$ cat src/rtl/fetch_stage_pkg.sv
// Shared pipeline definitions used by the fetch stage and the decode stage.
package fetch_stage_pkg;

  localparam logic [31:0] BUBBLE_INSTR = 32'h0;
  localparam logic [31:0] WORD_BYTES   = 32'd4;

  typedef struct packed {
    logic [31:0] instr;
    logic [31:0] pc;
  } fetch_pkt_t;

endpackage

$ cat src/rtl/fetch_queue.sv
// In-order fetch packet FIFO with flush; an empty queue passes a push straight to the head.
module fetch_queue
  import fetch_stage_pkg::*;
#(
  parameter int DEPTH = 2,
  localparam int PW = $clog2(DEPTH),
  localparam int CW = PW + 1
) (
  input  logic          clk,
  input  logic          reset,
  input  logic          flush,
  input  logic          push,
  input  fetch_pkt_t    push_pkt,
  input  logic          pop,
  output fetch_pkt_t    head_pkt,
  output logic          head_valid,
  output logic [CW-1:0] count
);

  fetch_pkt_t    mem [DEPTH];
  logic [PW-1:0] rd_ptr, wr_ptr;
  logic          empty, bypass, do_wr, do_rd;

  assign empty      = (count == '0);
  assign head_valid = ~empty | push;
  assign head_pkt   = empty ? push_pkt : mem[rd_ptr];
  assign bypass     = empty & push & pop;
  assign do_wr      = push & ~bypass;
  assign do_rd      = pop & ~empty;

  always_ff @(posedge clk or posedge reset) begin
    if (reset) begin
      rd_ptr <= '0;
      wr_ptr <= '0;
      count  <= '0;
    end else if (flush) begin
      rd_ptr <= '0;
      wr_ptr <= '0;
      count  <= '0;
    end else begin
      if (do_wr) wr_ptr <= wr_ptr + 1'b1;
      if (do_rd) rd_ptr <= rd_ptr + 1'b1;
      count <= count + CW'(do_wr) - CW'(do_rd);
    end
  end

  // Storage needs no reset: count gates every read.
  always_ff @(posedge clk) begin
    if (do_wr && !flush) mem[wr_ptr] <= push_pkt;
  end

endmodule

$ cat src/rtl/fetch_stage.sv
// Instruction fetch: owns the PC, issues credit-limited requests, queues in-order
// responses and feeds decode under stall/redirect control.
module fetch_stage
  import fetch_stage_pkg::*;
#(
  parameter logic [31:0] RESET_PC   = 32'h0000_0000,
  parameter int          FIFO_DEPTH = 2
) (
  input  logic        clk,
  input  logic        reset,
  output logic        imem_req,
  output logic [31:0] imem_addr,
  input  logic        imem_gnt,
  input  logic        imem_rvalid,
  input  logic [31:0] imem_rdata,
  input  logic        stall,
  input  logic        redirect,
  input  logic [31:0] redirect_pc,
  output logic [31:0] instr,
  output logic [31:0] instr_pc,
  output logic [31:0] instr_pc_plus_4,
  output logic        instr_valid
);

  localparam int CW = $clog2(FIFO_DEPTH) + 1;

  logic [31:0]   fetch_pc, resp_pc;
  logic [CW-1:0] outstanding, discard, occupancy;
  logic [CW:0]   credit;
  logic          req_fire, drop, accept, q_pop, head_valid;
  fetch_pkt_t    resp_pkt, head_pkt;

  assign credit    = {1'b0, outstanding} + {1'b0, occupancy};
  assign imem_req  = ~reset & ~redirect & (credit < (CW+1)'(FIFO_DEPTH));
  assign imem_addr = fetch_pc;
  assign req_fire  = imem_req & imem_gnt;
  assign drop      = imem_rvalid & (discard != '0);
  assign accept    = imem_rvalid & ~drop & ~redirect;
  assign resp_pkt  = '{instr: imem_rdata, pc: resp_pc};
  assign q_pop     = ~stall & ~redirect;

  fetch_queue #(.DEPTH(FIFO_DEPTH)) u_queue (
    .clk        (clk),
    .reset      (reset),
    .flush      (redirect),
    .push       (accept),
    .push_pkt   (resp_pkt),
    .pop        (q_pop),
    .head_pkt   (head_pkt),
    .head_valid (head_valid),
    .count      (occupancy)
  );

  always_ff @(posedge clk or posedge reset) begin
    if (reset) begin
      fetch_pc    <= RESET_PC;
      resp_pc     <= RESET_PC;
      outstanding <= '0;
      discard     <= '0;
    end else begin
      outstanding <= outstanding + CW'(req_fire) - CW'(imem_rvalid);
      if (redirect) begin
        fetch_pc <= redirect_pc;
        resp_pc  <= redirect_pc;
        // Everything still in flight after this edge is stale (no grant can
        // coincide: the request is masked during redirect).
        discard  <= outstanding - CW'(imem_rvalid);
      end else begin
        if (req_fire) fetch_pc <= fetch_pc + WORD_BYTES;
        if (accept)   resp_pc  <= resp_pc + WORD_BYTES;
        if (drop)     discard  <= discard - 1'b1;
      end
    end
  end

  always_ff @(posedge clk or posedge reset) begin
    if (reset) begin
      instr           <= BUBBLE_INSTR;
      instr_pc        <= '0;
      instr_pc_plus_4 <= '0;
      instr_valid     <= 1'b0;
    end else if (redirect || (!stall && !head_valid)) begin
      instr           <= BUBBLE_INSTR;
      instr_pc        <= '0;
      instr_pc_plus_4 <= '0;
      instr_valid     <= 1'b0;
    end else if (!stall) begin
      instr           <= head_pkt.instr;
      instr_pc        <= head_pkt.pc;
      instr_pc_plus_4 <= head_pkt.pc + WORD_BYTES;
      instr_valid     <= 1'b1;
    end
  end

endmodule

$ cat config.mk
export PLATFORM = asap7
export DESIGN_NAME = fetch_stage
export DESIGN_NICKNAME = d
export VERILOG_FILES = /design/src/rtl/fetch_stage_pkg.sv /design/src/rtl/fetch_queue.sv /design/src/rtl/fetch_stage.sv
export SDC_FILE = /design/constraint.sdc
export NUM_CORES = 1
export LEC_CHECK = 0
export ABC_AREA = 0
export BUFFER_PORTS_ARGS = -buffer_cell BUFx2_ASAP7_75t_R
export CAP_MARGIN = 25
export CORE_ASPECT_RATIO = 1.2
export CORE_MARGIN = 0.5
export CORE_UTILIZATION = 34
export CORNER = TC
export DETAILED_ROUTE_END_ITERATION = 8
export GPL_ROUTABILITY_DRIVEN = 0
export PLACE_DENSITY_LB_ADDON = 0.25
export SETUP_SLACK_MARGIN = 5.0
export SLEW_MARGIN = 25
export SYNTH_ARGS = -nofsm -noshare
export SYNTH_HDL_FRONTEND = slang
export SYNTH_SLANG_ARGS = --single-unit
export TNS_END_PERCENT = 5
$ cat constraint.sdc
# times in ps, capacitances in fF
create_clock -name clk -period 2120 [get_ports clk]
set_input_delay 424 -clock clk [delete_from_list [all_inputs] [get_ports clk]]
set_output_delay 424 -clock clk [all_outputs]
set_load 1 [all_outputs]
$ cat asap7_excerpts/config.mk
# Excerpt of asap7/config.mk
# The design's config.mk overrides what is set with ?=.
export DONT_USE_CELLS          = *x1p*_ASAP7* *xp*_ASAP7*
export DONT_USE_CELLS          += SDF* ICG*
export IO_PLACER_H             ?= M4
export IO_PLACER_V             ?= M5
export MIN_ROUTING_LAYER       ?= M2
export MIN_CLK_ROUTING_LAYER   ?= M4
export MAX_ROUTING_LAYER       ?= M7
$ cat asap7_excerpts/tech.lef
# Excerpt of asap7/lef/asap7_tech_1x_201209.lef
LAYER M1
  TYPE ROUTING ;
  DIRECTION VERTICAL ;
  PITCH 0.036 ;
  WIDTH 0.018 ;
END M1
LAYER M2
  TYPE ROUTING ;
  DIRECTION HORIZONTAL ;
  WIDTH 0.018 ;
  PITCH 0.045 0.036 ;
END M2
LAYER M3
  TYPE ROUTING ;
  DIRECTION VERTICAL ;
  PITCH 0.036 ;
  WIDTH 0.018 ;
END M3
LAYER M4
  TYPE ROUTING ;
  DIRECTION HORIZONTAL ;
  PITCH 0.048 ;
  WIDTH 0.024 ;
END M4
LAYER M5
  TYPE ROUTING ;
  DIRECTION VERTICAL ;
  PITCH 0.048 ;
  WIDTH 0.024 ;
END M5
LAYER M6
  TYPE ROUTING ;
  DIRECTION HORIZONTAL ;
  PITCH 0.064 ;
  WIDTH 0.032 ;
END M6
LAYER M7
  TYPE ROUTING ;
  DIRECTION VERTICAL ;
  PITCH 0.064 ;
  WIDTH 0.032 ;
  TYPE ROUTING ;
  DIRECTION VERTICAL ;
END M7
# Excerpt of asap7/lef/asap7sc7p5t_28_R_1x_220121a.lef
SITE asap7sc7p5t
  CLASS CORE ;
  SIZE 0.054 BY 0.270 ;
END asap7sc7p5t
$ cat asap7_excerpts/setRC.tcl
# Excerpt of asap7/setRC.tcl
# kohm/um and fF/um, for estimates until the routed wires are extracted.
set_layer_rc -layer M2 -resistance 4.62311E-02 -capacitance 1.84542E-01
set_layer_rc -layer M3 -resistance 3.63251E-02 -capacitance 1.53955E-01
set_layer_rc -layer M4 -resistance 2.03083E-02 -capacitance 1.89434E-01
set_layer_rc -layer M5 -resistance 1.93005E-02 -capacitance 1.71593E-01
set_layer_rc -layer M6 -resistance 1.18619E-02 -capacitance 1.76146E-01
set_layer_rc -layer M7 -resistance 1.25311E-02 -capacitance 1.47030E-01
set_wire_rc -signal -resistance 3.23151E-02 -capacitance 1.73323E-01
set_wire_rc -clock -resistance 5.13971E-02 -capacitance 1.44549E-01
$ cat asap7_excerpts/cells.lib
/* An excerpt, not the whole library; the values are those that the flow read. It holds, for a
   selection of cell families, the type with the most instances after synthesis of the first run.
   Some cells of the worst setup path after synthesis of the first run are included. Delay tables
   are given for some arcs of that path, cut to the rows and columns near its slews and loads.
   Further tables are examples, with their first few index points only. All files have the units and
   conditions of the first. Other cells, attributes and tables are omitted. */
/* asap7/lib/NLDM/asap7sc7p5t_AO_RVT_TT_nldm_211120.lib.gz */
library (asap7sc7p5t_AO_RVT_TT_nldm_211120) {
  delay_model : table_lookup;
  capacitive_load_unit (1,ff);
  leakage_power_unit : "1pW";
  time_unit : "1ps";
  voltage_unit : "1V";
  nom_temperature : 25;
  nom_voltage : 0.7;
  operating_conditions (PVT_0P7V_25C) {
    process : 1;
    temperature : 25;
    voltage : 0.7;
  }
  cell (AO21x1_ASAP7_75t_R) {
    area : 0.08748;
    leakage_power () {
      value : 121.333;
    }
    pin (Y) {
      direction : output;
      function : "(A1 * A2) + (B)";
    }
    pin (A1) {
      direction : input;
      capacitance : 0.556025;
      rise_capacitance : 0.556025;
      fall_capacitance : 0.547479;
    }
    pin (A2) {
      direction : input;
      capacitance : 0.57002;
      rise_capacitance : 0.57002;
      fall_capacitance : 0.56961;
    }
    pin (B) {
      direction : input;
      capacitance : 0.570737;
      rise_capacitance : 0.56451;
      fall_capacitance : 0.570737;
    }
  }
}
/* asap7/lib/NLDM/asap7sc7p5t_INVBUF_RVT_TT_nldm_220122.lib.gz */
library (asap7sc7p5t_INVBUF_RVT_TT_nldm_211120) {
  lu_table_template (delay_template_7x7_x1) {
    variable_1 : input_net_transition;
    variable_2 : total_output_net_capacitance;
  }
  cell (BUFx2_ASAP7_75t_R) {
    area : 0.0729;
    leakage_power () {
      value : 136.426;
    }
    pin (Y) {
      direction : output;
      function : "A";
    }
    pin (A) {
      direction : input;
      capacitance : 0.534279;
      rise_capacitance : 0.534279;
      fall_capacitance : 0.53423;
    }
  }
  cell (INVx1_ASAP7_75t_R) {
    area : 0.04374;
    leakage_power () {
      value : 51.1588;
    }
    pin (Y) {
      direction : output;
      function : "!A";
      timing () {
        related_pin : "A";
        timing_sense : negative_unate;
        timing_type : combinational;
        cell_rise (delay_template_7x7_x1) {
          index_1 ("5, 10");
          index_2 ("11.52, 23.04, 46.08");
          values ( \
            "49.6911, 95.0852, 185.841", \
            "51.4415, 96.774, 187.526" \
          );
        }
      }
    }
    pin (A) {
      direction : input;
      capacitance : 0.619928;
      rise_capacitance : 0.619928;
      fall_capacitance : 0.619647;
    }
  }
}
/* asap7/lib/NLDM/asap7sc7p5t_SEQ_RVT_TT_nldm_220123.lib */
library (asap7sc7p5t_SEQ_RVT_TT_nldm_220123) {
  power_lut_template (passive_power_template_7x1) {
    variable_1 : input_transition_time;
  }
  cell (DFFASRHQNx1_ASAP7_75t_R) {
    area : 0.37908;
    leakage_power () {
      value : 288.555;
    }
    pin (QN) {
      direction : output;
      function : "IQN";
    }
    pin (CLK) {
      direction : input;
      capacitance : 0.462899;
      rise_capacitance : 0.462899;
      fall_capacitance : 0.461096;
      internal_power () {
        when : "(!D * !RESETN * !SETN * !QN)";
        rise_power (passive_power_template_7x1) {
          index_1 ("5, 10");
          values ( \
            "0.267014, 0.264108" \
          );
        }
      }
    }
    pin (D) {
      direction : input;
      capacitance : 0.561679;
      rise_capacitance : 0.561679;
      fall_capacitance : 0.558755;
    }
    pin (RESETN) {
      direction : input;
      capacitance : 0.73979;
      rise_capacitance : 0.73979;
      fall_capacitance : 0.737324;
    }
    pin (SETN) {
      direction : input;
      capacitance : 1.07945;
      rise_capacitance : 1.07724;
      fall_capacitance : 1.07945;
    }
    ff (IQN,IQNN) {
      clear : "!SETN";
      clocked_on : "CLK";
      next_state : "!D";
      preset : "!RESETN";
    }
  }
}
/* asap7/lib/NLDM/asap7sc7p5t_SIMPLE_RVT_TT_nldm_211120.lib.gz */
library (asap7sc7p5t_SIMPLE_RVT_TT_nldm_211120) {
  lu_table_template (delay_template_7x7_x1) {
    variable_1 : input_net_transition;
    variable_2 : total_output_net_capacitance;
  }
  cell (AND2x2_ASAP7_75t_R) {
    area : 0.08748;
    leakage_power () {
      value : 149.786;
    }
    pin (Y) {
      direction : output;
      function : "(A * B)";
      timing () {
        related_pin : "A";
        timing_sense : positive_unate;
        timing_type : combinational;
        cell_rise (delay_template_7x7_x1) {
          index_1 ("40, 80");
          index_2 ("1.44, 2.88");
          values ( \
            "27.0086, 30.6699", \
            "32.5151, 36.3332" \
          );
        }
      }
    }
    pin (A) {
      direction : input;
      capacitance : 0.483326;
      rise_capacitance : 0.483326;
      fall_capacitance : 0.470103;
    }
    pin (B) {
      direction : input;
      capacitance : 0.526322;
      rise_capacitance : 0.526025;
      fall_capacitance : 0.526322;
    }
  }
  cell (AND4x1_ASAP7_75t_R) {
    area : 0.10206;
    pin (Y) {
      direction : output;
      function : "(A * B * C * D)";
      timing () {
        related_pin : "D";
        timing_sense : positive_unate;
        timing_type : combinational;
        cell_rise (delay_template_7x7_x1) {
          index_1 ("160, 320");
          index_2 ("1.44, 2.88");
          values ( \
            "48.7929, 56.1568", \
            "57.1565, 64.9363" \
          );
        }
      }
    }
    pin (A) {
      direction : input;
      capacitance : 0.59462;
      rise_capacitance : 0.593463;
      fall_capacitance : 0.59462;
    }
    pin (B) {
      direction : input;
      capacitance : 0.552521;
      rise_capacitance : 0.552521;
      fall_capacitance : 0.541169;
    }
    pin (C) {
      direction : input;
      capacitance : 0.549304;
      rise_capacitance : 0.549304;
      fall_capacitance : 0.53609;
    }
    pin (D) {
      direction : input;
      capacitance : 0.567779;
      rise_capacitance : 0.567779;
      fall_capacitance : 0.554802;
    }
  }
}
# Use of the excerpt's cells after synthesis of the first run
# synth_cells_by_type
cell	count	area_um2
AO21x1	200	17.496
INVx1	194	8.486
DFFASRHQNx1	165	62.548
AND2x2	132	11.547
BUFx2	109	7.946
AND4x1	8	0.816
other types (31)	743	105.690
total	1551	214.530

# Cell delays on the worst setup path before layout of the first run
# Ideal clock, no wire load.
# synth_launch
path_type	input port to output port
input_arrival_ps	424.0
# synth_path_arcs
cell	arc	edges	input_slew_ps	fanout	output_load_fF	cell_delay_ps	t_out_ps
INVx1	A to Y	fall to rise	0.0	166	122.63	485.7	909.7
AND4x1	D to Y	rise to rise	1067.8	3	2.30	102.0	1011.7
AND2x2	A to Y	rise to rise	43.2	1	1.00	26.3	1038.1
# synth_path_end
arrival_time_ps	1038.1
required_ps	1696.0
setup_slack_ps	657.9

==> impl_summary.md, run 1 <==
Die
The die covers 682 um^2. The core region is 623 um^2. The I/O pin total is 200. The die is 28.5 um tall.

The die is around 24 um wide. The floorplan has a little over 100 rows. The effective utilization at floorplan is roughly 34%.

Cells and area
The number of nets in the final layout is 1,914. Leaving out fill and tap cells, the most frequent cells in the layout are 204 x BUFx2_ASAP7_75t_R, 200 x AO21x1_ASAP7_75t_R, 193 x INVx1_ASAP7_75t_R, 165 x DFFASRHQNx1_ASAP7_75t_R, 165 x TIEHIx1_ASAP7_75t_R. The number of antenna repair diodes is 0. The number of filler cells placed in the layout is 3,015. Of the cells placed in the final design, the portion with a size suffix greater than 1 is 29.3%.

The library cell used most frequently in the layout, excluding fill and tap cells, is BUFx2_ASAP7_75t_R. Relative to the synthesized area, the layout overhead comes to 13.5%.

Critical path
The buffering stage count on the worst path with inverters included is 4. Across all register-to-register paths, the minimum setup slack is roughly 1600 ps. The library cell contributing the largest single delay on the critical path is BUFx3_ASAP7_75t_R. In this design, the critical path's most frequently occurring cell is BUFx2_ASAP7_75t_R. The worst register-to-register path begins at u_queue.count[0]. The kind of end point of the critical path is a primary output. The classification of the worst setup path is primary input to primary output. The largest fanout on the critical path is 57.

Traced cell by cell, the critical path runs through BUFx2, BUFx3, INVx3, AND4x1, AND2x2, BUFx2. At the worst endpoint, the arrival time is 632 ps. The worst register-to-register path has a depth of 5. Data on the critical path is required at its endpoint by ~1700 ps.

The dominant delay contributor by cell family on the critical path is buffers and inverters. On the worst path, the slowest cell contributes a delay of approximately 56 ps. The startpoint type of the worst setup path is a primary input. The capture point of the worst reg-to-reg path is u_queue.wr_ptr.

Hold path
The worst hold path stage count is 1. The worst hold path terminates at u_queue.mem[0][5]. The startpoint of the lowest-slack hold path is u_queue.mem[0][5].

The worst hold path belongs to the class register to register.

Drt
After detailed routing, the average wire length per cell comes to between 2 and 3 um. The routed design has 5180 um of wire. The wire length on M2 is 2140 um. The M3 layer wire length in the routed design is 2500 um.

Summing over every cut layer, the via total after detailed routing is 15,769. The remaining routing DRC violations is 0. Wire segments on M4 add up to 460 um in the final route. The number of search-and-repair iterations in the first detailed-routing pass is 4. The via-per-instance ratio is 7.66. The detail route stage leaves a number of antenna-violating nets equal to 0.

The number of violations reported at the end of detailed-routing iteration 0 is 353.

STA
The timing-limited maximum frequency is 0.947 GHz. On the final layout, the worst hold slack is 51.3 ps. The number of hold violations in the final report came to 0.

In the final timing run, aggregate negative setup slack is 0 ps. Setup repair after global routing left no endpoint under its margin. The post-layout minimum cycle time is 1056 ps. At the pin with the least slew margin, the transition time is roughly 280 ps.

The setup violation total in the final timing report is 0. Between clock sinks in the finished design, the worst skew comes to 10.5 ps. The final worst-path cycle share is 49.8%. The count of pins over their slew limit is 0. In this run the tightest slew margin relative to its limit is approximately an eighth. Across all setup checks in the final design, the least slack found is 1064 ps.

Place
Prior to clock tree synthesis, the placed netlist has a worst setup slack of 1061 ps. During placement, the flow inserted port buffers numbering 199. Detailed placement finished with a half-perimeter wire length of 3510 um.

Clocking
The clock-pin slew on the worst setup and hold paths is 16 ps. The longest clock path from root to sink contains 3 buffers. The root buffer selected by CTS is BUFx8_ASAP7_75t_R. In this run, post-CTS repair resized a total of 0 instances. Post-CTS timing repair inserted 0 buffers for setup. The number of hold-repair buffers added at the cts stage is 0.

The clock tree from TritonCTS is done. The total CTS buffers is 18. At the later pin of the worst-skew pair, clock insertion delay measures between 90 and 100 ps. The number of sinks handled by clock tree synthesis is 293. The maximum level of the CTS H-tree is 1.

Synthesis
The average instance in the mapped netlist occupies 0.138 um^2. The number of register bits inferred by synthesis is 293. The synthesized design devotes to its leading area cell type 29.2% of total area. Counting distinct cell types in the post-synthesis netlist gives 37. The register area share after synthesis is 46.6%. The flip-flop cell with the highest count after synthesis is DFFASRHQNx1_ASAP7_75t_R.

The post-synthesis instance area is 215 um^2. The number of synthesis warnings is 1. The synthesized design spends more area on one cell type than any other, namely DFFASRHQNx1_ASAP7_75t_R.

By area the synthesized netlist is led by DFFASRHQNx1_ASAP7_75t_R 29%, DFFHQNx1_ASAP7_75t_R 17%, AO21x1_ASAP7_75t_R 8.2%, AND2x2_ASAP7_75t_R 5.4%, AO32x1_ASAP7_75t_R 5.2%. The fraction of synthesis flops using an asynchronous set or reset pin is 56.3%. After technology mapping, the gate count stands at 1,551.

Global route
The M3 layer usage reported by global route is 18.0%. In this run the most used layer during global routing was M2. The M2 layer usage reported by global route is 23.0%.

The maximum number of pins on one net before global-route repair is 103. The leftover overflow at the end of global routing is 0. The number of global-route vias before repair is 14,181. Global routing used 8.96% of the available tracks. The first global-routing pass estimated 7910 um of wire. In the global route stage, M4 resource usage came out at 1.62%.

Power and ir drop
The total chip power is 0.473 mW. In this run the power density over the cells is 1940 nW/um^2. In this run the static leakage power is 186 nW.

The worst-case IR drop observed on VDD is 0.648 mV.

Run status
The run finished with clean final reports.

Run
The number of max-cap violations is 0.
==> state kept, by name, summed over array words and instances (netlist names) <==
name / count
discard: 2
imem_addr: 31
instr: 32
instr_pc: 32
instr_pc_plus_4: 30
instr_valid: 1
outstanding: 2
resp_pc: 31
u_queue.count: 2
u_queue.mem: 128
u_queue.rd_ptr: 1
u_queue.wr_ptr: 1
==> logic make-up after synthesis <==
group | synth area share (%)
AO/OA/AOI/OAI | 25.2
AND/OR/NAND/NOR | 17.6
buffers and inverters | 7.70
flip-flops | 46.6
XOR/XNOR | 2.92
other | 0.0204
==> synth_stat cells (all sizes together) (38+ instances only) <==
library cell    n
AND2          132
AND3           38
AO21          200
AO32           95
AOI21          51
BUF           110
DFFASRHQN     165
DFFHQN        128
INV           194
NAND2          74
NOR2           46
OA211          39
OR2            38
==> stage by stage <==
stage                     util [%]  instances  cell area (um^2)
final                         39.1       2058               244
after global routing          39.1       2058               244
after CTS                     39.0       2056               243
after detailed placement      37.9       2024               236
after global placement        37.8       2022               236
after floorplan                  -       1715               222
==> layout make-up <==
class | count | area (um^2) | area share (%)
Sequential cell | 293 | 99.9 | 41.0
Multi-Input combinational cell | 953 | 98.1 | 40.3
Timing Repair Buffer | 219 | 17.2 | 7.06
Inverter | 194 | 8.56 | 3.51
Tie cell | 165 | 7.22 | 2.96
Clock buffer | 28 | 6.46 | 2.65
Tap cell | 202 | 5.89 | 2.42
Clock inverter | 4 | 0.306 | 0.126
==> report_power, final <==
| group | internal (mW) | leakage [nW] | switching (mW) | total [mW] |
|---|---|---|---|---|
| Clock | 0.0632 | 10.1 | 0.0585 | 0.122 |
| Combinational | 0.0675 | 122 | 0.0603 | 0.128 |
| Sequential | 0.196 | 54.4 | 0.0273 | 0.224 |
==> routing by layer <==
| layer | vias up | share of wire (%) |
|---|---|---|
| M1 | 5796 | - |
| M2 | 9005 | 41 |
| M3 | 894 | 48 |
| M4 | 74 | 8.9 |
| M5 | 0 | 1.6 |
| M6 | 0 | 0 |
| M7 | - | 0 |
==> worst max path at each step <==
stage | startpoint | end | depth (start not counted)
floorplan | reset | imem_req | 3
global route | redirect | imem_req | 6
CTS | redirect | imem_req | 6
global placement | redirect | imem_req | 6
detailed placement | redirect | imem_req | 6
finish | redirect | imem_req | 6
Power figures use the tool's default switching activity.
==> run 2: changes to the inputs <==
clock period = 1065 ps   (was 2120 ps; I/O delays follow)
==> impl_summary.md, run 2 (synthesis results as in run 1) <==
Run status
The flow ran to the end, and the final reports show no timing, DRC or antenna violations.

Cells and area
u_queue.mem holds more flip-flops than any other register. The final non-filler cell total is just over 2,000. For this run, the post-layout net count is 1,920. The fraction of layout cells with a size suffix above 1 is 29.6%. The top cell types in the final layout, fill and taps aside, are 202 x BUFx2_ASAP7_75t_R, 200 x AO21x1_ASAP7_75t_R, 192 x INVx1_ASAP7_75t_R, 165 x DFFASRHQNx1_ASAP7_75t_R, 165 x TIEHIx1_ASAP7_75t_R. The most frequent standard cell in the layout excluding fill and tap cells is BUFx2_ASAP7_75t_R. From synthesis to final layout, the design area changed by 14.5%.

The largest registers in the layout are u_queue.mem: 128 flops, instr: 32 flops, instr_pc: 32 flops. The filler cells instantiated in the layout total approximately 3,000. The number of antenna repair diodes is 0. Summing all multi-input logic gate instances after layout gives 98.1 um^2. The register with the most flip-flops in the layout has ~130 of them. Cells fill 39.4% of the core in the end. The total non-filler cell area in the finished layout is 246 um^2.

The flip-flop and latch area is 99.9 um^2.

Drt
Using the TritonRoute via totals, the vias-per-cell ratio works out to 7.69. The count of nets left with antenna violations once routing finished came out at 0. The number of violations reported at the end of detailed-routing iteration 0 is 299. The number of search-and-repair iterations in the first detailed-routing pass is 4. The routed wire length per instance is 2.52 um. The post-detailed-routing wire length is 5210 um. The via count is 15,864. The remaining routing DRC violations is 0.

Power and ir drop
The leakage power total is 190 nW. In this run switching power makes up 30.3% of total power. The clock network fraction of total power is 27.7%. Cell internal power was estimated by the tool at 0.677 mW. Dividing total power by cell area gives a power density of roughly 4000 nW/um^2. The total chip power is just under 1 mW. Sequential cells burn 45.8% of the power. The maximum vdd ir drop is approximately 1.6 mV.

The reported net switching power is slightly below 0.3 mW. The power share of the combinational group is 26.5%.

Clocking
The number of clock buffers added by TritonCTS is 18. The number of hold buffers added after CTS was 0. Counting along the longest clock path gives a buffer depth of 3.

The clock tree from TritonCTS is done. The number of gates resized after cts is 0. The clock-pin slew on the worst setup and hold paths is 15 ps.

The insertion delay of the later-clocked pin in the worst-skew pair is 90 ps. In this run the number of H-tree levels came out at 1. The tree is rooted in a BUFx8_ASAP7_75t_R. For this design, the sink count on the clock tree is 293. The total setup buffers inserted after CTS is 0.

Die
The I/O pin total is 200. The number of rows in the core area is about 100. Once the floorplan was initialized, standard cells occupied between 30% and 40% of the core. From bottom edge to top edge, the die measures 28.5 um. The core region area is 623 um^2.

The die covers 682 um^2. In this run the horizontal extent of the chip is ~24 um.

STA
The number of hold violations in the final report was 0. Setup repair after global routing left no endpoint under its margin. The final critical path takes up 59.1% of the cycle. In this run the tightest slew margin relative to its limit is 29.6%.

The timing-limited maximum frequency is around 1.6 GHz. The count of pins over their slew limit is 0. Across the routed clock network, the largest skew measured is 10.4 ps. The worst hold slack after final layout is 51.2 ps.

At the pin with the least slew margin, the transition time is ~230 ps. Setup total negative slack on the finished layout was measured at 0 ps. The setup violation total in the final timing report is 0.

Once routing completed, OpenROAD measured the worst setup slack at 436 ps. The post-layout minimum cycle time is 629 ps.

Hold path
The worst min-delay path category is register to register. The startpoint of the lowest-slack hold path is u_queue.mem[0][31]. For hold timing, the worst endpoint is u_queue.mem[0][31].

Along the worst hold path, the cell count comes to 1.

Place
Buffers placed on the I/O ports in this run total around 200. The sum of net half-perimeters after detailed placement is 3570 um. Once placement finished, the instance area stood at 236 um^2. The worst setup slack after placement is 372 ps.

The number of instances in the placed design is 2,026.

Critical path
The critical path contains buffers and inverters numbering 3 combined. Grouping stages by cell kind, the critical path spends the most delay in buffers and inverters. Setup slack on the worst reg-to-reg path comes out at around 570 ps. In this run the critical register-to-register path is captured at instr_pc_plus_4[25].

The cell repeated most along the worst path is BUFx2_ASAP7_75t_R. The critical path in this run is classified as primary input to primary output. The worst path arrival time is 416 ps. The longest individual stage delay on the worst path is 60 ps. The slowest stage of the critical path is the AND4x1_ASAP7_75t_R cell.

Data on the critical path is required at its endpoint by about 850 ps. The kind of end point of the critical path is a primary output. The largest fanout on the critical path is 56.

The worst register-to-register path has a depth of 9. The worst reg2reg path startpoint is u_queue.count[0]. The worst setup path is launched from a primary input.

The critical path goes through BUFx2, INVx3, AND4x1, AND2x2, BUFx2.

Global route
The maximum number of pins on one net before global-route repair is 103. In the global route stage, overall resource usage came out at 8.94%. The number of global-route vias before repair is around 14,000. After global routing the overflow that remains totals 0.

The first global-routing pass estimated roughly 7900 um of wire.

Run
The tool flagged a number of max-cap violations equal to 0.
==> run 2: final cells by class <==
class	instances	share of cell area, %
clock buffer	29	3.09
clock inverter	3	0.0890
sequential	293	40.7
tie	165	2.94
inverter	194	3.48
timing repair buffer	225	7.42
tap	202	2.40
multi-input combinational	953	39.9
==> run 2: power by group through the flow <==
stage               Combinational (mW)  Clock (mW)  Sequential (mW)
floorplan                        0.212           0            0.447
global placement                 0.250           0            0.453
detailed placement               0.254           0            0.453
CTS                              0.255       0.272            0.445
global route                     0.272       0.281            0.449
finish                           0.257       0.269            0.445
==> run 2: routing by layer <==
metal | up-vias | GRT usage, % | wire, um
M4 | 86 | 1.52 | 482
M7 | - | 0 | 0
M6 | 0 | 0 | 0
M2 | 9034 | 23.5 | 2190
M3 | 936 | 17.7 | 2460
M5 | 0 | 1.11 | 69
M1 | 5808 | - | -
==> run 2: worst register-to-register path: cells and delay by family (launching register included) <==
| family | cells | stage delay [ps] |
|---|---|---|
| AOI/OAI and AO/OA | 2 | 41 |
| buffers and inverters | 2 | 118 |
| DFF | 1 | 63 |
| and+or+nand+nor | 5 | 255 |
==> run 2: worst max-delay path by stage <==
stage	from	endpoint	slack, ps	cells past startpoint
2_1_floorplan	reset	imem_req	25	3
3_3_place_gp	redirect	u_queue.mem[0][38]	377	8
3_5_place_dp	redirect	u_queue.mem[0][40]	372	8
4_1_cts	redirect	imem_req	432	5
5_1_grt	redirect	imem_req	425	5
6_report	redirect	imem_req	436	5
==> run 3: changes to the inputs <==
clock period = 608 ps   (was 1065 ps; I/O delays follow)
==> impl_summary.md, run 3 (synthesis results as in run 1) <==
Run status
The flow ran to the end, and the final reports show no timing, DRC or antenna violations.

Cells and area
The fraction of layout cells with a size suffix above 1 is ~30%. The largest registers in the layout are u_queue.mem: 128 flops, instr: 32 flops, instr_pc: 32 flops. The multi-input logic area is slightly below 100 um^2. Leaving out fill and tap cells, the most frequent cells in the layout are 202 x BUFx2_ASAP7_75t_R, 200 x AO21x1_ASAP7_75t_R, 192 x INVx1_ASAP7_75t_R, 165 x DFFASRHQNx1_ASAP7_75t_R, 165 x TIEHIx1_ASAP7_75t_R. The number of nets in the final layout is 1,919.

The most frequent standard cell in the layout excluding fill and tap cells is BUFx2_ASAP7_75t_R. The register with the most flip-flops is u_queue.mem. The flip-flop count of the largest register after layout is 128.

The area overhead of the layout relative to synthesis is 14.4%. The flip-flop and latch area is 99.9 um^2. The number of filler cells placed in the layout is 3,084. The repair_antennas step left the layout with diodes totalling 0.

Power and ir drop
For this design the ratio of total power to cell area is 6890 nW/um^2. The total chip power is 1.69 mW. The leakage power total is 189 nW.

Across the VDD grid, the largest voltage drop is 2.33 mV.

Die
The die is roughly 24 um wide. The die boundary height is 28.5 um. The core region area is 623 um^2.

The full die area is 682 um^2. The I/O pin total is 200. The effective utilization at floorplan is 34.4%.

The number of rows in the core area is 101.

Clocking
In this run the number of H-tree levels came out at 1. Buffers inserted during clock tree synthesis total 18. For the worst-skew pair, the clock arrives at the later sink with an insertion delay of 88 ps. Once the clock tree was built, the resizer swapped 0 gates to a different size. The root buffer selected by CTS is BUFx8_ASAP7_75t_R. The number of buffers on the longest clock path is 3.

After clock tree synthesis, the clock-pin slew on the worst setup and hold paths is between 15 and 20 ps. Clock tree synthesis found a total of ~290 sinks. Buffers added to address setup during post-CTS repair amount to 0. The number of hold buffers added after CTS was 0. The clock tree from TritonCTS is done.

Drt
Dividing the detail-routed wire length by the instance count gives approximately 2.5 um. The wire length on M2 is about 2200 um. In this run the remaining antenna-violating nets after routing total 0. The wire length on M4 is 486 um. The via count is around 16,000. Dividing the detail-routed via count by the number of cells gives 7.65. The remaining routing DRC violations is 0.

Wire segments on M3 add up to 2510 um in the final route. The post-detailed-routing wire length is about 5200 um. The number of violations reported at the end of detailed-routing iteration 0 is 397. The number of search-and-repair iterations in the first detailed-routing pass is 5.

STA
The setup violation total in the final timing report is 0. The timing-limited maximum frequency is 2.19 GHz. The worst clock skew on the final layout is 8.82 ps.

Setup total negative slack on the finished layout was measured at 0 ps. Once routing completed, OpenROAD measured the worst setup slack at about 150 ps. The count of pins over their slew limit came to 0. The number of hold violations in the final report is 0. The final worst-path cycle share is about three quarters. For the pin with the worst max-slew slack, the measured transition is 211 ps. Setup repair after global routing left no endpoint under its margin.

The routed design could run at a clock period as short as 457 ps. Final hold analysis gives a worst-case slack of 46.4 ps. The worst slew margin relative to its limit is about a third.

Critical path
For the worst setup path, the data required time is 673 ps. The start point of the critical path is u_queue.rd_ptr. STA classifies the critical path startpoint as a register. By instance count, the cell type seen most on the critical path is AO221x1_ASAP7_75t_R. The longest individual stage delay on the worst path is 82 ps. The library cell contributing the largest single delay on the critical path is INVx1_ASAP7_75t_R. Walking the worst path, the cells encountered are INVx1, AO221x1, AOI22x1, AND4x2, AND5x1, AND4x1, AO221x1.

Of all nets on the critical path, the largest fanout is 28. Data on the critical path arrives at its endpoint at 523 ps. The kind of end point of the critical path is a register. The worst reg2reg path startpoint is u_queue.rd_ptr. The critical path in this run is classified as register to register.

Global route
The first global-routing pass estimated 7900 um of wire. The number of global-route vias before repair is about 14,000. The overall routing resource usage is 9.02%. The maximum number of pins on one net before global-route repair is 103. The leftover overflow at the end of global routing is 0.

Place
The number of buffers inserted by port buffering is around 200. At the placement stage, the worst setup path has a slack of 124 ps. Detailed placement ended at an HPWL of 3590 um.

Hold path
The worst hold path belongs to the class primary input to asynchronous set/reset pin.

Run
The number of max-cap violations is 0.
run 3: power breakdown:
group          internal (mW)  switching, mW
Sequential             0.685         0.0944
Combinational          0.235          0.212
Clock                  0.258          0.208
Total                   1.18          0.514
run 3: metrics by stage:
| step | utilization (%) | instances | area [um^2] |
|---|---|---|---|
| finish | 39.4 | 2063 | 246 |
| global route | 39.4 | 2063 | 246 |
| CTS | 39.2 | 2060 | 244 |
| detailed placement | 38.0 | 2028 | 237 |
| global placement | 37.9 | 2026 | 236 |
| floorplan | - | 1715 | 222 |
run 3: worst paths after layout:
check / to / slack (ps) / depth (start not counted)
setup / recovery: instr_pc_plus_4[25] / 151 / 7
hold / removal: instr_pc[8] / 46 / 2
setup reg to reg: instr_pc_plus_4[25] / 151 / 7
hold reg to reg: u_queue.mem[0][4] / 51 / 1
max in group asynchronous: instr[19] / 398 / 3
min in group clk: u_queue.mem[0][4] / 51 / 1
run 3: critical path, delay by kind of cell, from the launching register on:
kind	cells	cell delay (ps)
AOI/OAI and AO/OA	3	117
buffers and inverters	1	82
DFF	1	64
and+or+nand+nor	3	165
run 3: cell type report:
class	count	share of cell area, %
Timing Repair Buffer	224	7.32
Multi-Input combinational cell	953	40.0
Inverter	194	3.49
Tap cell	202	2.40
Clock inverter	2	0.160
Sequential cell	293	40.7
Tie cell	165	2.94
Clock buffer	30	3.06
run 3: routing by layer:
metal | GRT usage, % | share of wire (%) | up-vias
M1 | - | - | 5806
M2 | 22.9 | 41 | 8999
M3 | 18.1 | 48 | 880
M4 | 1.67 | 9.3 | 87
M5 | 1.41 | 2.0 | 0
M6 | 0 | 0 | 0
M7 | 0 | 0 | -
